**src/rtl/map_ctrl.sv**
```systemverilog
// map_ctrl: queues MCU mapper writes, applies them on CPU M2 falls, switches mapper on the vector fetch.
// Optional build macro MAP_CTRL_IRQ_HIJACK_EN lets the menu switch also fire on the IRQ/BRK vector.
module map_ctrl #(
    parameter int ADDR_BITS    = 23,
    parameter int MAP_BITS     = 5,
    parameter int ARG_BITS     = 2,
    parameter int CMD_DEPTH    = 4,
    parameter int RESET_CYCLES = 255,
    localparam int REG_W       = MAP_BITS + 5 + ARG_BITS
) (
    input  logic                 clk,
    input  logic                 reset,
    input  logic                 m2,
    input  logic [15:0]          cpu_addr,
    input  logic                 cpu_rw,
    input  logic [REG_W-1:0]     wr_reg,
    input  logic [3:0]           wr_reg_addr,
    input  logic                 wr_reg_changed,
    input  logic                 launcher_status,
    input  logic [7:0]           joy1,
    output logic [MAP_BITS-1:0]  select,
    output logic [ADDR_BITS-1:0] prg_mask,
    output logic [ADDR_BITS-1:0] chr_mask,
    output logic [ARG_BITS-1:0]  map_args,
    output logic [3:0]           launcher_ctrl,
    output logic                 cpu_reset,
    output logic [31:0]          status_reg
);

    localparam int CMD_W = REG_W + 4;
    localparam int PTR_W = (CMD_DEPTH > 1) ? $clog2(CMD_DEPTH) : 1;
    localparam int LVL_W = PTR_W + 1;
    localparam int CNT_W = $clog2(RESET_CYCLES + 1);

    localparam logic [CNT_W-1:0] CNT_MAX  = CNT_W'(RESET_CYCLES);
    localparam logic [LVL_W-1:0] LVL_FULL = LVL_W'(CMD_DEPTH);

    localparam logic [1:0] ST_IDLE     = 2'd0;
    localparam logic [1:0] ST_ARM_APP  = 2'd1;
    localparam logic [1:0] ST_ARM_MENU = 2'd2;

    localparam logic [3:0] CMD_MAPPER   = 4'd0;
    localparam logic [3:0] CMD_LAUNCHER = 4'd1;
    localparam logic [3:0] CMD_CONTROL  = 4'd2;

    localparam logic [15:0] VEC_RESET  = 16'hFFFC;
    localparam logic [15:0] VEC_NMI_LO = 16'hFFFA;
    localparam logic [15:0] VEC_NMI_HI = 16'hFFFB;
`ifdef MAP_CTRL_IRQ_HIJACK_EN
    localparam logic [15:0] VEC_IRQ_LO = 16'hFFFE;
    localparam logic [15:0] VEC_IRQ_HI = 16'hFFFF;
`endif

    function automatic logic [ADDR_BITS-1:0] prg_mask_of(input logic [4:0] n);
        return ADDR_BITS'((64'd1 << n) - 64'd1);
    endfunction

    function automatic logic [ADDR_BITS-1:0] chr_mask_of(input logic [4:0] n);
        return (n == 5'd0) ? '0 : ADDR_BITS'(64'd1 << n);
    endfunction

    // Low vector byte: the menu switch commits select here.
    function automatic logic menu_commit_addr(input logic [15:0] a);
`ifdef MAP_CTRL_IRQ_HIJACK_EN
        return (a == VEC_NMI_LO) || (a == VEC_IRQ_LO);
`else
        return (a == VEC_NMI_LO);
`endif
    endfunction

    function automatic logic menu_done_addr(input logic [15:0] a);
`ifdef MAP_CTRL_IRQ_HIJACK_EN
        return (a == VEC_NMI_HI) || (a == VEC_IRQ_HI);
`else
        return (a == VEC_NMI_HI);
`endif
    endfunction

    logic [2:0]           m2_s_q, m2_s_d;
    logic [2:0]           wc_s_q, wc_s_d;
    logic [15:0]          addr_q, addr_d;
    logic                 rw_q, rw_d;
    logic [CMD_W-1:0]     fifo_q [CMD_DEPTH];
    logic [PTR_W-1:0]     wr_ptr_q, wr_ptr_d;
    logic [PTR_W-1:0]     rd_ptr_q, rd_ptr_d;
    logic [LVL_W-1:0]     level_q, level_d;
    logic                 ovf_q, ovf_d;
    logic [1:0]           state_q, state_d;
    logic [MAP_BITS-1:0]  select_reg_q, select_reg_d;
    logic [MAP_BITS-1:0]  pending_q, pending_d;
    logic [ADDR_BITS-1:0] prg_mask_q, prg_mask_d;
    logic [ADDR_BITS-1:0] chr_mask_q, chr_mask_d;
    logic [ARG_BITS-1:0]  args_q, args_d;
    logic                 load_menu_q, load_menu_d;
    logic                 load_app_q, load_app_d;
    logic                 halt_q, halt_d;
    logic                 buffer_num_q, buffer_num_d;
    logic [CNT_W-1:0]     cnt_q, cnt_d;
    logic                 cpu_reset_q, cpu_reset_d;
    logic [7:0]           joy_q, joy_d;
    logic                 lstat_q, lstat_d;

    logic                 m2_fall, wc_edge;
    logic                 fifo_full, push, pop, vec_commit;
    logic                 hijack;
    logic [CMD_W-1:0]     cmd;
    logic [3:0]           cmd_addr;
    logic [REG_W-1:0]     cmd_data;
    logic [MAP_BITS-1:0]  cmd_map;
    logic [4:0]           cmd_size;
    logic [ARG_BITS-1:0]  cmd_args;

    assign m2_fall   = m2_s_q[2] & ~m2_s_q[1];
    assign wc_edge   = wc_s_q[1] ^ wc_s_q[2];
    assign fifo_full = (level_q == LVL_FULL);
    assign push      = wc_edge && !fifo_full;

    assign cmd      = fifo_q[rd_ptr_q];
    assign cmd_addr = cmd[CMD_W-1:REG_W];
    assign cmd_data = cmd[REG_W-1:0];
    assign cmd_map  = cmd_data[MAP_BITS-1:0];
    assign cmd_size = cmd_data[MAP_BITS+4:MAP_BITS];
    assign cmd_args = cmd_data[REG_W-1:MAP_BITS+5];

    // Live-pin hijack so the vector fetch itself already sees the new mapper.
    assign hijack = cpu_rw && (((state_q == ST_ARM_APP) && (cpu_addr == VEC_RESET)) ||
                               ((state_q == ST_ARM_MENU) && menu_commit_addr(cpu_addr)));
    assign select = hijack ? pending_q : select_reg_q;

    always_comb begin
        m2_s_d       = {m2_s_q[1:0], m2};
        wc_s_d       = {wc_s_q[1:0], wr_reg_changed};
        addr_d       = addr_q;
        rw_d         = rw_q;
        wr_ptr_d     = wr_ptr_q;
        rd_ptr_d     = rd_ptr_q;
        level_d      = level_q;
        ovf_d        = ovf_q;
        state_d      = state_q;
        select_reg_d = select_reg_q;
        pending_d    = pending_q;
        prg_mask_d   = prg_mask_q;
        chr_mask_d   = chr_mask_q;
        args_d       = args_q;
        load_menu_d  = load_menu_q;
        load_app_d   = load_app_q;
        halt_d       = halt_q;
        buffer_num_d = buffer_num_q;
        joy_d        = joy_q;
        lstat_d      = lstat_q;
        vec_commit   = 1'b0;

        if (m2_s_q[1]) begin
            addr_d = cpu_addr;
            rw_d   = cpu_rw;
        end

        if (m2_fall) begin
            cnt_d   = '0;
            joy_d   = joy1;
            lstat_d = launcher_status;
        end else if (cnt_q != CNT_MAX) begin
            cnt_d = cnt_q + CNT_W'(1);
        end else begin
            cnt_d = cnt_q;
        end
        cpu_reset_d = (cnt_d == CNT_MAX);

        // Vector commits take the M2 fall; a queued command waits for the next one.
        if (m2_fall && rw_q) begin
            if ((state_q == ST_ARM_APP) && (addr_q == VEC_RESET)) begin
                select_reg_d = pending_q;
                load_app_d   = 1'b0;
                state_d      = ST_IDLE;
                vec_commit   = 1'b1;
            end else if ((state_q == ST_ARM_MENU) && menu_commit_addr(addr_q)) begin
                select_reg_d = pending_q;
                vec_commit   = 1'b1;
            end else if ((state_q == ST_ARM_MENU) && menu_done_addr(addr_q)) begin
                load_menu_d = 1'b0;
                halt_d      = 1'b0;
                state_d     = ST_IDLE;
                vec_commit  = 1'b1;
            end
        end

        pop = m2_fall && !vec_commit && (level_q != '0);

        if (pop) begin
            rd_ptr_d = rd_ptr_q + PTR_W'(1);
            case (cmd_addr)
                CMD_MAPPER: begin
                    pending_d  = cmd_map;
                    args_d     = cmd_args;
                    prg_mask_d = prg_mask_of(cmd_size);
                    chr_mask_d = chr_mask_of(cmd_size);
                    load_app_d = 1'b1;
                    state_d    = ST_ARM_APP;
                end
                CMD_LAUNCHER: begin
                    buffer_num_d = cmd_data[0];
                    halt_d       = halt_q | cmd_data[1];
                    if (cmd_data[2]) begin
                        load_menu_d = 1'b1;
                        pending_d   = '0;
                        state_d     = ST_ARM_MENU;
                    end
                end
                CMD_CONTROL: begin
                    if (cmd_data[0]) begin
                        state_d     = ST_IDLE;
                        load_app_d  = 1'b0;
                        load_menu_d = 1'b0;
                        pending_d   = select_reg_q;
                    end
                    if (cmd_data[1]) begin
                        ovf_d = 1'b0;
                    end
                end
                default: ;
            endcase
        end

        if (push) begin
            wr_ptr_d = wr_ptr_q + PTR_W'(1);
        end
        if (wc_edge && fifo_full) begin
            ovf_d = 1'b1;
        end
        level_d = level_q + LVL_W'(push) - LVL_W'(pop);

        // Console held in reset: routing parked on mapper 0; the first M2 fall releases it.
        if (cpu_reset_q && !m2_fall) begin
            select_reg_d = '0;
            pending_d    = '0;
            prg_mask_d   = '0;
            chr_mask_d   = '0;
            args_d       = '0;
            load_menu_d  = 1'b0;
            load_app_d   = 1'b0;
            halt_d       = 1'b0;
            buffer_num_d = 1'b0;
            state_d      = ST_IDLE;
        end
    end

    always_ff @(posedge clk) begin
        if (push) begin
            fifo_q[wr_ptr_q] <= {wr_reg_addr, wr_reg};
        end
    end

    always_ff @(posedge clk) begin
        if (reset) begin
            m2_s_q       <= '0;
            wc_s_q       <= '0;
            addr_q       <= '0;
            rw_q         <= 1'b0;
            wr_ptr_q     <= '0;
            rd_ptr_q     <= '0;
            level_q      <= '0;
            ovf_q        <= 1'b0;
            state_q      <= ST_IDLE;
            select_reg_q <= '0;
            pending_q    <= '0;
            prg_mask_q   <= '0;
            chr_mask_q   <= '0;
            args_q       <= '0;
            load_menu_q  <= 1'b0;
            load_app_q   <= 1'b0;
            halt_q       <= 1'b0;
            buffer_num_q <= 1'b0;
            cnt_q        <= '0;
            cpu_reset_q  <= 1'b0;
            joy_q        <= '0;
            lstat_q      <= 1'b0;
        end else begin
            m2_s_q       <= m2_s_d;
            wc_s_q       <= wc_s_d;
            addr_q       <= addr_d;
            rw_q         <= rw_d;
            wr_ptr_q     <= wr_ptr_d;
            rd_ptr_q     <= rd_ptr_d;
            level_q      <= level_d;
            ovf_q        <= ovf_d;
            state_q      <= state_d;
            select_reg_q <= select_reg_d;
            pending_q    <= pending_d;
            prg_mask_q   <= prg_mask_d;
            chr_mask_q   <= chr_mask_d;
            args_q       <= args_d;
            load_menu_q  <= load_menu_d;
            load_app_q   <= load_app_d;
            halt_q       <= halt_d;
            buffer_num_q <= buffer_num_d;
            cnt_q        <= cnt_d;
            cpu_reset_q  <= cpu_reset_d;
            joy_q        <= joy_d;
            lstat_q      <= lstat_d;
        end
    end

    assign prg_mask      = prg_mask_q;
    assign chr_mask      = chr_mask_q;
    assign map_args      = args_q;
    assign launcher_ctrl = {load_menu_q, load_app_q, halt_q, buffer_num_q};
    assign cpu_reset     = cpu_reset_q;
    assign status_reg    = {16'd0, 3'(level_q), state_q, ovf_q, cpu_reset_q, lstat_q, joy_q};

endmodule

```
**config.mk**
```make
export PLATFORM = ihp-sg13g2
export DESIGN_NAME = map_ctrl
export DESIGN_NICKNAME = d
export VERILOG_FILES = /design/src/rtl/map_ctrl.sv
export SDC_FILE = /design/constraint.sdc
export NUM_CORES = 1
export LEC_CHECK = 0
export BUFFER_PORTS_ARGS = -buffer_cell sg13g2_buf_2
export CORE_MARGIN = 30
export CORE_UTILIZATION = 50
export CTS_CLUSTER_SIZE = 8
export DETAILED_ROUTE_END_ITERATION = 12
export HOLD_SLACK_MARGIN = 0.1
export PLACE_DENSITY = 0.73
export SLEW_MARGIN = 20
export SYNTH_ARGS = -nofsm -noshare
export SYNTH_HDL_FRONTEND = slang
export SYNTH_SLANG_ARGS = --single-unit
```
**constraint.sdc**
```tcl
create_clock -name clk -period 3.8 [get_ports clk]
set_clock_uncertainty 0.2 [all_clocks]
set_input_delay 0.76 -clock clk [delete_from_list [all_inputs] [get_ports clk]]
set_output_delay 0.76 -clock clk [all_outputs]
set_load 0.1 [all_outputs]
```
==> results of run 1 <==
-- power breakdown --
| group | switching (uW) | internal (uW) |
|---|---|---|
| Sequential | 61.8 | 2740 |
| Combinational | 314 | 198 |
| Clock | 615 | 1260 |
-- layout make-up --
class | count | area [um2] | share of cell area
Sequential cell | 178 | 8720 | 0.4412
Multi-Input combinational cell | 512 | 6202 | 0.3138
Timing Repair Buffer | 199 | 1722 | 0.08711
Clock buffer | 49 | 1504 | 0.07610
Tie cell | 195 | 1415 | 0.07160
Inverter | 23 | 127.0 | 0.006426
Clock inverter | 14 | 76.20 | 0.003855
-- logic make-up after synthesis --
logic type | Yosys count | share of synthesized area
AO/OA/AOI/OAI | 178 | 0.1168
XOR/XNOR | 8 | 0.007215
buffers and inverters | 113 | 0.07203
flip-flops | 178 | 0.5418
multiplexers | 87 | 0.1179
other | 2 | 0.0009018
AND/OR/NAND/NOR | 239 | 0.1434
-- state kept, by name (all words and copies together), names as in the netlist, 2 cells and up, named ones only --
register and cells:
prg_mask 23, wc_s_q 3, wr_ptr_q 2, joy_q 8
addr_q 16, rd_ptr_q 2, select_reg_q 5, map_args 2
pending_q 5, cnt_q 8, state_q 2, m2_s_q 3
level_q 3, fifo_q 64, chr_mask 22
-- worst max-delay path by stage --
stage | startpoint | endpoint | slack (ns)
3_3_place_gp | cpu_addr[7] | select[4] | 0.98
5_1_grt | cpu_addr[6] | select[0] | 0.89
3_5_place_dp | cpu_addr[7] | select[0] | 0.94
6_report | cpu_addr[7] | select[2] | 0.96
4_1_cts | cpu_addr[7] | select[0] | 0.93
2_1_floorplan | cpu_addr[7] | select[0] | 1.09
-- metal layers --
layer   part of all wire  vias to the layer above
Metal1                 -                     3492
Metal5                 0                        -
Metal2              0.55                     2894
Metal3              0.44                       67
Metal4             0.010                        0
-- critical path, stage by stage --
cell and delay (ns):
buf_2 0.06, and4_1 0.16, nand4_1 0.14, or4_1 0.36
mux2_1 0.18, buf_2 0.22
-- cells in the final DEF (no fill, tap or decap), types with 19 or more instances in the layout --
master    Yosys  final
o21ai_1      55     55
nand2_1      63     63
nor3_1       19     19
nand2b_1     31     31
a21oi_1      70     70
buf_8         2     33
tiehi         1    178
dfrbpq_1    178    178
mux2_1       71     71
a21oi_2      40     40
buf_2        24    118
inv_1        22     36
or4_1        20     20
buf_1        52     74
nor2_1       21     21
-- metrics by stage --
stage	util	area, um2	std cells	total power, uW	hold WS, ns
final	0.6214	19770	1170	5194	0.09176
after global placement	0.5681	18070	1100	3317	0.05039
after global routing	0.6214	19770	1170	5363	0.1110
after floorplan	-	17500	998	3205	0.04636
after detailed placement	0.5681	18070	1100	3330	0.04776
after CTS	0.6214	19770	1170	5213	0.1008
-- cells in the mapped netlist, types with 2 or more instances --
master	count	area share
mux2_1	71	0.080
nor2b_1	18	0.010
and4_1	9	0.0081
or2_1	3	0.0017
buf_8	2	0.0029
o21ai_1	55	0.031
nand3_1	18	0.010
buf_16	7	0.020
buf_1	52	0.023
nor3_2	11	0.011
xnor2_1	8	0.0072
mux4_1	16	0.038
nand3b_1	4	0.0032
dfrbpq_1	178	0.54
and2_1	6	0.0034
buf_2	24	0.014
a21o_1	5	0.0039
nand2_1	63	0.028
a21oi_1	70	0.039
or4_1	20	0.018
a22oi_1	4	0.0027
nor4_1	2	0.0014
a221oi_1	3	0.0027
buf_4	5	0.0045
nor3_1	19	0.011
nor2_1	21	0.0095
or3_1	2	0.0016
inv_1	22	0.0074
a21oi_2	40	0.036
nand4_1	9	0.0061
nand2b_1	31	0.017
-- repair_timing --
item | 4_1_cts | 5_1_grt
hold endpoints to repair | 6 | 0
hold buffers | 7 | 0
resized for setup | 0 | 0
==> impl_metrics.xml, run 1 <==
<?xml version="1.0" encoding="UTF-8"?>
<metrics>
  <group name="setup_path">
    <metric name="worst-path-max-fanout" unit="">5</metric>
    <metric name="worst_setup_path_end_kind" unit="">output port</metric>
    <metric name="critPathKind" unit="">in -&gt; out</metric>
    <metric name="rr_endpoint" unit="">prg_mask[16]$_SDFFE_PP0P_</metric>
    <metric name="worst-r2r-setup-slack" unit="ns">1.31</metric>
    <metric name="cp_data_arrival_time" unit="ns">1.88</metric>
    <metric name="worst-endpoint-required" unit="ns">2.84</metric>
    <metric name="timing.reg2reg.worst_path_depth" unit="">10</metric>
    <metric name="cp-start-kind" unit="">input pin</metric>
  </group>
  <group name="clock_network">
    <metric name="cts-buffers-inserted" unit="">49</metric>
    <metric name="clock_sinks" unit="">178</metric>
    <metric name="cts_setup_buffers" unit="">0</metric>
    <metric name="clock-root-buffer" unit="">buf_8</metric>
    <metric name="insertion_delay" unit="ns">0.38</metric>
    <metric name="path_clk_slew" unit="ns">0.03</metric>
    <metric name="cts_buffer_depth" unit="">3</metric>
    <metric name="h_tree_level_count" unit="">5</metric>
    <metric name="clock_tree_from_tritoncts" unit="">done</metric>
  </group>
  <group name="logic_synthesis">
    <metric name="unique_cell_type_count_in_the_yosys_netlist" unit="">38</metric>
    <metric name="ys_seq_area_frac" unit="">0.5418</metric>
    <metric name="postSynthAreaPerCell" unit="um2">19.99</metric>
    <metric name="synth_warnings" unit="">1</metric>
    <metric name="yosys_reg_bits" unit="">178</metric>
    <metric name="post_synth_instance_area" unit="um2">16100</metric>
    <metric name="postSynth.topFlopCell" unit="">dfrbpq_1</metric>
    <metric name="synthCells" unit="">805</metric>
  </group>
  <group name="sta">
    <metric name="final.setup.tns" unit="ns">0</metric>
    <metric name="number_of_max_fanout_violations_in_the_final_report" unit="">1</metric>
    <metric name="final.period_utilization" unit="">0.7483</metric>
    <metric name="setup_viol" unit="">0</metric>
    <metric name="max_slew.worst_pin.slew" unit="ns">0.3359</metric>
    <metric name="timing.final.max_slew_violations" unit="">0</metric>
    <metric name="fmax" unit="MHz">351.7</metric>
    <metric name="final.setup.worst_slack" unit="ns">0.9564</metric>
    <metric name="period_needed" unit="ns">2.844</metric>
    <metric name="timing.final.hold_violations" unit="">0</metric>
    <metric name="unrepaired_setup_endpoints_after_global_routing" unit="">no</metric>
    <metric name="relSlewSlack" unit="">0.8661</metric>
  </group>
  <group name="worst_hold_path">
    <metric name="worst_hold_path.endpoint" unit="">prg_mask[5]$_SDFFE_PP0P_</metric>
    <metric name="hold_path.class" unit="">reg -&gt; reg</metric>
    <metric name="holdPathStages" unit="">2</metric>
    <metric name="worstHoldStart" unit="">prg_mask[5]$_SDFFE_PP0P_</metric>
  </group>
  <group name="detailed_routing">
    <metric name="metal4_wirelength" unit="um">320</metric>
    <metric name="vias" unit="">6453</metric>
    <metric name="drcViolationCount" unit="">0</metric>
    <metric name="detailed_routed_wire_length_on_metal3" unit="um">13620</metric>
    <metric name="first_pass_iters" unit="">4</metric>
    <metric name="dr.first_iter.drc_count" unit="">311</metric>
    <metric name="detail_route.wirelength.metal2" unit="um">17050</metric>
    <metric name="wl" unit="um">30990</metric>
    <metric name="routed_via_density" unit="">5.515</metric>
    <metric name="route.detailed.wl_per_inst" unit="um">26.49</metric>
    <metric name="route.antenna.remaining_nets" unit="">0</metric>
  </group>
  <group name="place">
    <metric name="numPortBuffers" unit="">118</metric>
    <metric name="post-place-ws" unit="ns">0.9353</metric>
    <metric name="detailed_place_hpwl" unit="um">24560</metric>
    <metric name="gp_routability_congestion" unit="">0.5316</metric>
  </group>
  <group name="global_routing">
    <metric name="grt_overflow_total" unit="">0</metric>
    <metric name="grt_max_degree" unit="">17</metric>
    <metric name="number_of_global_route_vias_before_repair" unit="">6862</metric>
    <metric name="groute.layer.metal2.usage" unit="">0.1785</metric>
    <metric name="global_route.usage.metal3" unit="">0.1144</metric>
    <metric name="routing_usage_on_metal4" unit="">0.0003008</metric>
    <metric name="global_route.usage.total" unit="">0.07164</metric>
    <metric name="grt_antenna_before_repair" unit="">0</metric>
    <metric name="grt_pass1_wl" unit="um">47960</metric>
    <metric name="grt_busiest_layer" unit="">Metal2</metric>
  </group>
  <group name="power_and_ir_drop">
    <metric name="vdd.ir_drop.worst" unit="mV">2.848</metric>
    <metric name="leakagePower" unit="uW">0.8705</metric>
    <metric name="cellPowerDensity" unit="nW/um2">262.8</metric>
  </group>
  <group name="die">
    <metric name="starting_density" unit="">0.5060</metric>
    <metric name="die-height" unit="um">239.4</metric>
    <metric name="taps" unit="">0</metric>
    <metric name="width_of_the_chip" unit="um">239.4</metric>
    <metric name="io_pins" unit="">136</metric>
    <metric name="placement_rows" unit="">47</metric>
    <metric name="core-area" unit="um2">31810</metric>
    <metric name="fp.dieArea" unit="um2">57320</metric>
  </group>
  <group name="final_layout">
    <metric name="area_growth" unit="%">22.80</metric>
    <metric name="final_nets" unit="">1204</metric>
    <metric name="final_layout_size_suffix_gt1_frac" unit="">0.1897</metric>
    <metric name="antenna-diode-count" unit="">0</metric>
    <metric name="fillerInstances" unit="">1613</metric>
  </group>
  <group name="status">
    <metric name="status" unit="">finished, violations left</metric>
    <metric name="violations" unit="">fanout limit</metric>
  </group>
  <group name="flow_run">
    <metric name="max_cap_violations" unit="">0</metric>
  </group>
</metrics>
No activity file was read; power rests on OpenSTA's default activity.
==> inputs of run 2 (changes only) <==
--- a/config.mk
+++ b/config.mk
@@ -5,6 +5,7 @@
 export SDC_FILE = /design/constraint.sdc
 export NUM_CORES = 1
 export LEC_CHECK = 0
+export ABC_AREA = 1
 export BUFFER_PORTS_ARGS = -buffer_cell sg13g2_buf_2
 export CORE_MARGIN = 30
 export CORE_UTILIZATION = 50
==> constraint.sdc (replaced) <==
create_clock -name clk -period 2.9 [get_ports clk]
set_clock_uncertainty 0.2 [all_clocks]
set_input_delay 0.58 -clock clk [delete_from_list [all_inputs] [get_ports clk]]
set_output_delay 0.58 -clock clk [all_outputs]
set_load 0.1 [all_outputs]
==> run 2 against run 1 <==
Synthesized cell count grew 24%. Critical endpoint is now select[4]. Wire length grew 2.9%. Die area down 2.4%. Non-clock buffer count rose by 36. The run still ends with fanout limit unresolved. Sequential power up 31%. Global-route usage rose by 0.41 points. Combinational power up 44%. Area after synthesis shrank 3.2%. Count of clock-buffer cells in the layout did not move.
==> impl_metrics.xml, run 2 <==
<?xml version="1.0" encoding="UTF-8"?>
<metrics>
  <group name="status">
    <metric name="status" unit="">finished, violations left</metric>
    <metric name="violations" unit="">fanout limit</metric>
  </group>
  <group name="sta">
    <metric name="max_slew.worst_pin.slew" unit="ns">0.3659</metric>
    <metric name="period_needed" unit="ns">2.537</metric>
    <metric name="final.period_utilization" unit="">0.8748</metric>
    <metric name="timing.final.hold_violations" unit="">0</metric>
    <metric name="number_of_max_fanout_violations_in_the_final_report" unit="">1</metric>
    <metric name="final.setup.worst_slack" unit="ns">0.3629</metric>
    <metric name="setup_viol" unit="">0</metric>
    <metric name="timing.final.max_slew_violations" unit="">0</metric>
    <metric name="relSlewSlack" unit="">0.8541</metric>
    <metric name="final.setup.tns" unit="ns">0</metric>
    <metric name="unrepaired_setup_endpoints_after_global_routing" unit="">no</metric>
    <metric name="fmax" unit="MHz">394.2</metric>
  </group>
  <group name="logic_synthesis">
    <metric name="netlist_top_cells_area" unit="">dfrbpq_1, nand2_1, o21ai_1, a21oi_1, inv_1</metric>
    <metric name="yosys_reg_bits" unit="">178</metric>
    <metric name="post_synth_instance_area" unit="um2">15570</metric>
    <metric name="yosys.area.top_type" unit="">dfrbpq_1</metric>
    <metric name="ys_seq_area_frac" unit="">0.5600</metric>
    <metric name="postSynth.topFlopCell" unit="">dfrbpq_1</metric>
    <metric name="unique_cell_type_count_in_the_yosys_netlist" unit="">31</metric>
    <metric name="ys_top_cells_by_count" unit="">nand2_1, dfrbpq_1, o21ai_1</metric>
    <metric name="postSynthAreaPerCell" unit="um2">15.59</metric>
    <metric name="synthCells" unit="">999</metric>
    <metric name="synth_warnings" unit="">1</metric>
    <metric name="synth_top_cell_area_share" unit="">0.5600</metric>
    <metric name="yosysMostFrequentCell" unit="">nand2_1</metric>
  </group>
  <group name="worst_hold_path">
    <metric name="hold_path.class" unit="">reg -&gt; reg</metric>
  </group>
  <group name="clock_network">
    <metric name="clock_tree_from_tritoncts" unit="">done</metric>
    <metric name="insertion_delay" unit="ns">0.38</metric>
    <metric name="clock_sinks" unit="">178</metric>
    <metric name="clock-root-buffer" unit="">buf_8</metric>
    <metric name="cts-hold-fix-buffers" unit="">45</metric>
    <metric name="cts-buffers-inserted" unit="">49</metric>
    <metric name="cts_buffer_depth" unit="">3</metric>
    <metric name="post_cts_sizing_count" unit="">0</metric>
    <metric name="path_clk_slew" unit="ns">0.03</metric>
    <metric name="h_tree_level_count" unit="">5</metric>
    <metric name="cts_setup_buffers" unit="">0</metric>
  </group>
  <group name="setup_path">
    <metric name="crit_slowest_cell" unit="">buf_2</metric>
    <metric name="worst_path_largest_cell_delay" unit="ns">0.24</metric>
    <metric name="critPathKind" unit="">in -&gt; out</metric>
    <metric name="cp-start-kind" unit="">input pin</metric>
    <metric name="worst_setup_path_end_kind" unit="">output port</metric>
    <metric name="worst-endpoint-required" unit="ns">2.12</metric>
    <metric name="worst-path-max-fanout" unit="">6</metric>
    <metric name="cp_data_arrival_time" unit="ns">1.76</metric>
    <metric name="critical_path.cell_chain" unit="">buf_2 -&gt; inv_1 -&gt; nand4_1 -&gt; nor4_1 -&gt; o21ai_1 -&gt; buf_1 -&gt; o21ai_1 -&gt; buf_2</metric>
  </group>
  <group name="flow_run">
    <metric name="max_cap_violations" unit="">0</metric>
  </group>
  <group name="place">
    <metric name="dp_cells" unit="">1305</metric>
    <metric name="post-place-ws" unit="ns">0.3970</metric>
    <metric name="gp_routability_congestion" unit="">0.5343</metric>
    <metric name="detailed_place_hpwl" unit="um">24920</metric>
    <metric name="numPortBuffers" unit="">118</metric>
  </group>
  <group name="final_layout">
    <metric name="area_growth" unit="%">28.94</metric>
    <metric name="antenna-diode-count" unit="">0</metric>
    <metric name="layout.cells.most_common_list" unit="">nand2_1, dfrbpq_1, tiehi</metric>
    <metric name="final_layout_size_suffix_gt1_frac" unit="">0.1380</metric>
    <metric name="post_layout_nonfiller_instances" unit="">1413</metric>
    <metric name="register_ranked_first_by_flip_flop_count" unit="">fifo_q</metric>
    <metric name="layout_commonest_cell" unit="">nand2_1</metric>
    <metric name="max_reg_flops" unit="">64</metric>
    <metric name="final_nets" unit="">1447</metric>
  </group>
  <group name="detailed_routing">
    <metric name="vias" unit="">7460</metric>
    <metric name="detail_route.wirelength.metal2" unit="um">16830</metric>
    <metric name="wl" unit="um">31900</metric>
    <metric name="detailed_routed_wire_length_on_metal3" unit="um">14360</metric>
    <metric name="first_pass_iters" unit="">4</metric>
    <metric name="drcViolationCount" unit="">0</metric>
    <metric name="route.detailed.wl_per_inst" unit="um">22.57</metric>
    <metric name="routed_via_density" unit="">5.280</metric>
    <metric name="dr.first_iter.drc_count" unit="">355</metric>
    <metric name="metal4_wirelength" unit="um">699</metric>
    <metric name="route.antenna.remaining_nets" unit="">0</metric>
  </group>
  <group name="die">
    <metric name="starting_density" unit="">0.5084</metric>
    <metric name="die-height" unit="um">236.5</metric>
    <metric name="io_pins" unit="">136</metric>
    <metric name="width_of_the_chip" unit="um">236.5</metric>
    <metric name="taps" unit="">0</metric>
    <metric name="placement_rows" unit="">46</metric>
    <metric name="fp.dieArea" unit="um2">55920</metric>
    <metric name="core-area" unit="um2">30630</metric>
  </group>
  <group name="power_and_ir_drop">
    <metric name="cellPowerDensity" unit="nW/um2">342.3</metric>
    <metric name="totalPowerFinal" unit="uW">6873</metric>
    <metric name="vdd.ir_drop.worst" unit="mV">6.036</metric>
    <metric name="leakagePower" unit="uW">0.7859</metric>
  </group>
  <group name="global_routing">
    <metric name="grt_overflow_total" unit="">0</metric>
    <metric name="global_route.usage.total" unit="">0.07579</metric>
    <metric name="grt_pass1_wl" unit="um">49150</metric>
    <metric name="grt_max_degree" unit="">17</metric>
    <metric name="number_of_global_route_vias_before_repair" unit="">7565</metric>
    <metric name="grt_antenna_before_repair" unit="">0</metric>
  </group>
</metrics>
## run 2: changes by cell type after synthesis, sizes merged, moves of 6 or more
cell    before  now
inv         23  109
nand2       63  217
nand2b      32    8
a22oi        4   10
or4         20    0
nor2        21   59
a21o         6    0
o21ai       55  140
and4         9    0
buf         90   77
nor3        30   17
mux2        71    2
mux4        16    0
nand3       18   31
## run 2: path summary, 6_finish.rpt
kind	start	endpoint	slack, ns	cells after the start
max	cpu_addr[0]	select[4]	0.36	8
min	fifo_q[0][5]$_DFFE_PP_	fifo_q[0][5]$_DFFE_PP_	0.09	2
max reg2reg	flip-flop	prg_mask[5]$_SDFFE_PP0P_	0.71	12
min reg2reg	fifo_q[0][5]$_DFFE_PP_	fifo_q[0][5]$_DFFE_PP_	0.09	2
## run 2: final cells by class
cell class                 count  area (um2)
clock buffer                  49        1504
multi-input combinational    633        5403
timing repair buffer         235        2328
tie                          195        1415
sequential                   178        8720
inverter                     109       633.2
fill                        1539       10550
clock inverter                14       76.20
## run 2: logic make-up after synthesis
kind of cell	share of synthesized area
xor gates and xnor gates	0.004660
muxes	0.002330
AOI/OAI and AO/OA	0.1547
buffers and inverters	0.09216
DFF	0.5600
other	0.0009321
and+or+nand+nor	0.1853
## run 2: metrics by stage
stage	instance area, um2	hold slack [ns]	util
2_1_floorplan	16970	0.04636	-
3_3_place_gp	17760	0.04843	0.5800
3_5_place_dp	17760	0.05059	0.5800
4_1_cts	20080	0.1001	0.6556
5_1_grt	20080	0.1133	0.6556
6_report	20080	0.09316	0.6556
## run 2: critical path, delay by kind of cell
kind | cells | cell delay (ns)
and+or+nand+nor | 2 | 0.33
buffers and inverters | 4 | 0.51
AOI/OAI and AO/OA | 2 | 0.34
## run 2: layer usage
layer | track usage | part of all wire | up-vias
Metal2 | 0.1885 | 0.53 | 3331
Metal5 | 0 | 0.000094 | -
Metal4 | 0 | 0.022 | 2
Metal3 | 0.1216 | 0.45 | 138
Metal1 | - | - | 3989
## run 2: where the power goes
group / internal (uW) / switching [uW]
Sequential: 3610 / 83.2
Combinational: 298 / 438
Clock: 1650 / 792
Total: 5560 / 1310
==> inputs of run 3 (changes only) <==
==> constraint.sdc (replaced) <==
create_clock -name clk -period 2.9 [get_ports clk]
set_clock_uncertainty 0.2 [all_clocks]
set_input_delay 0 -clock clk [delete_from_list [all_inputs] [get_ports clk]]
set_output_delay 0 -clock clk [all_outputs]
set_load 0.1 [all_outputs]
==> run 3 against run 2 <==
The run still ends with fanout limit unresolved. Die area unchanged. Critical endpoint unchanged. Worst setup slack better by 0.24 ns. Fmax up 10%. Count of clock-buffer cells in the layout unchanged. Non-clock buffer count up 92. Final cell count up 6.5%. Clock power about the same. Register-to-register slack better by 0.04 ns. Hold slack worse by 0.0011 ns.
==> impl_metrics.xml, run 3 (synthesis results as in run 2) <==
<?xml version="1.0" encoding="UTF-8"?>
<metrics>
  <group name="status">
    <metric name="status" unit="">finished, violations left</metric>
    <metric name="violations" unit="">fanout limit</metric>
  </group>
  <group name="power_and_ir_drop">
    <metric name="cellPowerDensity" unit="nW/um2">322.1</metric>
    <metric name="intPower" unit="uW">5611</metric>
    <metric name="seq_power_share" unit="">0.532</metric>
    <metric name="power.switching" unit="uW">1351</metric>
    <metric name="power.switching_fraction" unit="">0.1940</metric>
    <metric name="power_frac_clock" unit="">0.352</metric>
    <metric name="power_frac_comb" unit="">0.116</metric>
    <metric name="leakagePower" unit="uW">0.7297</metric>
    <metric name="vdd.ir_drop.worst" unit="mV">5.384</metric>
  </group>
  <group name="clock_network">
    <metric name="clock_sinks" unit="">178</metric>
    <metric name="path_clk_slew" unit="ns">0.03</metric>
    <metric name="clock_tree_from_tritoncts" unit="">done</metric>
    <metric name="clock-root-buffer" unit="">buf_8</metric>
    <metric name="insertion_delay" unit="ns">0.38</metric>
    <metric name="cts_buffer_depth" unit="">3</metric>
    <metric name="cts-buffers-inserted" unit="">49</metric>
    <metric name="cts-hold-fix-buffers" unit="">141</metric>
    <metric name="h_tree_level_count" unit="">5</metric>
    <metric name="post_cts_sizing_count" unit="">0</metric>
    <metric name="cts_setup_buffers" unit="">0</metric>
  </group>
  <group name="global_routing">
    <metric name="grt_antenna_before_repair" unit="">0</metric>
    <metric name="grt_overflow_total" unit="">0</metric>
    <metric name="grt_pass1_wl" unit="um">53470</metric>
    <metric name="global_route.usage.total" unit="">0.08249</metric>
    <metric name="number_of_global_route_vias_before_repair" unit="">7902</metric>
    <metric name="grt_max_degree" unit="">17</metric>
  </group>
  <group name="detailed_routing">
    <metric name="wl" unit="um">35000</metric>
    <metric name="vias" unit="">7862</metric>
    <metric name="drcViolationCount" unit="">0</metric>
    <metric name="first_pass_iters" unit="">4</metric>
    <metric name="route.antenna.remaining_nets" unit="">0</metric>
    <metric name="dr.first_iter.drc_count" unit="">324</metric>
    <metric name="route.detailed.wl_per_inst" unit="um">23.25</metric>
    <metric name="routed_via_density" unit="">5.224</metric>
  </group>
  <group name="place">
    <metric name="detailed_place_hpwl" unit="um">24410</metric>
    <metric name="gp_routability_congestion" unit="">0.5397</metric>
    <metric name="numPortBuffers" unit="">118</metric>
  </group>
  <group name="final_layout">
    <metric name="fillerInstances" unit="">1403</metric>
    <metric name="area_growth" unit="%">38.82</metric>
    <metric name="layout_commonest_cell" unit="">nand2_1</metric>
    <metric name="final_nets" unit="">1539</metric>
    <metric name="antenna-diode-count" unit="">0</metric>
    <metric name="final_layout_size_suffix_gt1_frac" unit="">0.1296</metric>
    <metric name="max_reg_flops" unit="">64</metric>
    <metric name="layout.cells.most_common_list" unit="">nand2_1, dfrbpq_1, tiehi</metric>
    <metric name="register_ranked_first_by_flip_flop_count" unit="">fifo_q</metric>
  </group>
  <group name="setup_path">
    <metric name="critPathKind" unit="">in -&gt; out</metric>
    <metric name="worst-r2r-setup-slack" unit="ns">0.75</metric>
    <metric name="cp-start-kind" unit="">input pin</metric>
    <metric name="worst_setup_path_end_kind" unit="">output port</metric>
    <metric name="worst-path-max-fanout" unit="">6</metric>
    <metric name="cp_data_arrival_time" unit="ns">2.10</metric>
    <metric name="worst-endpoint-required" unit="ns">2.70</metric>
  </group>
  <group name="die">
    <metric name="placement_rows" unit="">46</metric>
    <metric name="core-area" unit="um2">30630</metric>
    <metric name="taps" unit="">0</metric>
    <metric name="width_of_the_chip" unit="um">236.5</metric>
    <metric name="io_pins" unit="">136</metric>
    <metric name="starting_density" unit="">0.5084</metric>
    <metric name="die-height" unit="um">236.5</metric>
    <metric name="fp.dieArea" unit="um2">55920</metric>
  </group>
  <group name="sta">
    <metric name="timing.final.max_slew_violations" unit="">0</metric>
    <metric name="fin_hold_ws" unit="ns">0.09209</metric>
    <metric name="setup_viol" unit="">0</metric>
    <metric name="period_needed" unit="ns">2.302</metric>
    <metric name="fmax" unit="MHz">434.5</metric>
    <metric name="unrepaired_setup_endpoints_after_global_routing" unit="">no</metric>
    <metric name="final.setup.tns" unit="ns">0</metric>
    <metric name="max_slew.worst_pin.slew" unit="ns">0.4211</metric>
    <metric name="final.period_utilization" unit="">0.7937</metric>
    <metric name="timing.final.hold_violations" unit="">0</metric>
    <metric name="number_of_max_fanout_violations_in_the_final_report" unit="">1</metric>
    <metric name="relSlewSlack" unit="">0.8320</metric>
  </group>
  <group name="worst_hold_path">
    <metric name="hold_path.class" unit="">reg -&gt; reg</metric>
  </group>
  <group name="flow_run">
    <metric name="max_cap_violations" unit="">0</metric>
  </group>
</metrics>
[run 3: changes by cell type in the layout (fill, tap and decap cells not counted)]
| cell | change |
|---|---|
| buf_1 | -4 |
| dlygate4sd3_1 | +96 |
[run 3: power by group through the flow]
stage / clock network, uW / registers [uW] / logic [uW]
6_report: 2450 / 3700 / 806
3_3_place_gp: 0 / 3730 / 576
5_1_grt: 2590 / 3720 / 884
3_5_place_dp: 0 / 3730 / 591
2_1_floorplan: 0 / 3720 / 432
4_1_cts: 2460 / 3700 / 784
[run 3: final cells by class]
cell class	instances	area, um2	area share
Multi-Input combinational cell	633	5403	0.2499
Inverter	109	633.2	0.02929
Timing Repair Buffer	327	3866	0.1789
Clock inverter	14	76.20	0.003525
Sequential cell	178	8720	0.4034
Clock buffer	49	1504	0.06958
Tie cell	195	1415	0.06546
[run 3: path summary, 6_finish.rpt]
path,cells past startpoint,endpoint,from
min reg2reg,2,fifo_q[0][7]$_DFFE_PP_,fifo_q[0][7]$_DFFE_PP_
max reg2reg,10,fifo_q[2][15]$_DFFE_PP_,level_q[0]$_SDFF_PP0_
max,10,select[4],cpu_addr[0]
min,2,fifo_q[0][7]$_DFFE_PP_,fifo_q[0][7]$_DFFE_PP_
[run 3: metal layers]
metal,part of all wire,routed length [um],vias up,track usage
Metal3,0.43,14940,155,0.1264
Metal5,0,0,-,0
Metal1,-,-,4172,-
Metal4,0.021,752,0,0.00007860
Metal2,0.55,19300,3535,0.2126
[run 3: worst max-delay path, cell delays in order]
cell	delay (ns)
dlygate4sd3_1	0.37
buf_2	0.08
dlygate4sd3_1	0.38
inv_1	0.06
nand4_1	0.10
nor4_1	0.27
o21ai_1	0.25
buf_1	0.17
o21ai_1	0.15
buf_2	0.26
[run 3: through the flow]
| stage | power [uW] | cell area (um2) | std cells | util | worst slack [ns] |
|---|---|---|---|---|---|
| floorplan | 4155 | 16970 | 1192 | - | 1.014 |
| global placement | 4303 | 17740 | 1301 | 0.5790 | 0.8573 |
| detailed placement | 4322 | 17740 | 1301 | 0.5790 | 0.8343 |
| CTS | 6946 | 21620 | 1505 | 0.7058 | 0.6896 |
| global route | 7192 | 21620 | 1505 | 0.7058 | 0.5264 |
| finish | 6962 | 21620 | 1505 | 0.7058 | 0.5983 |
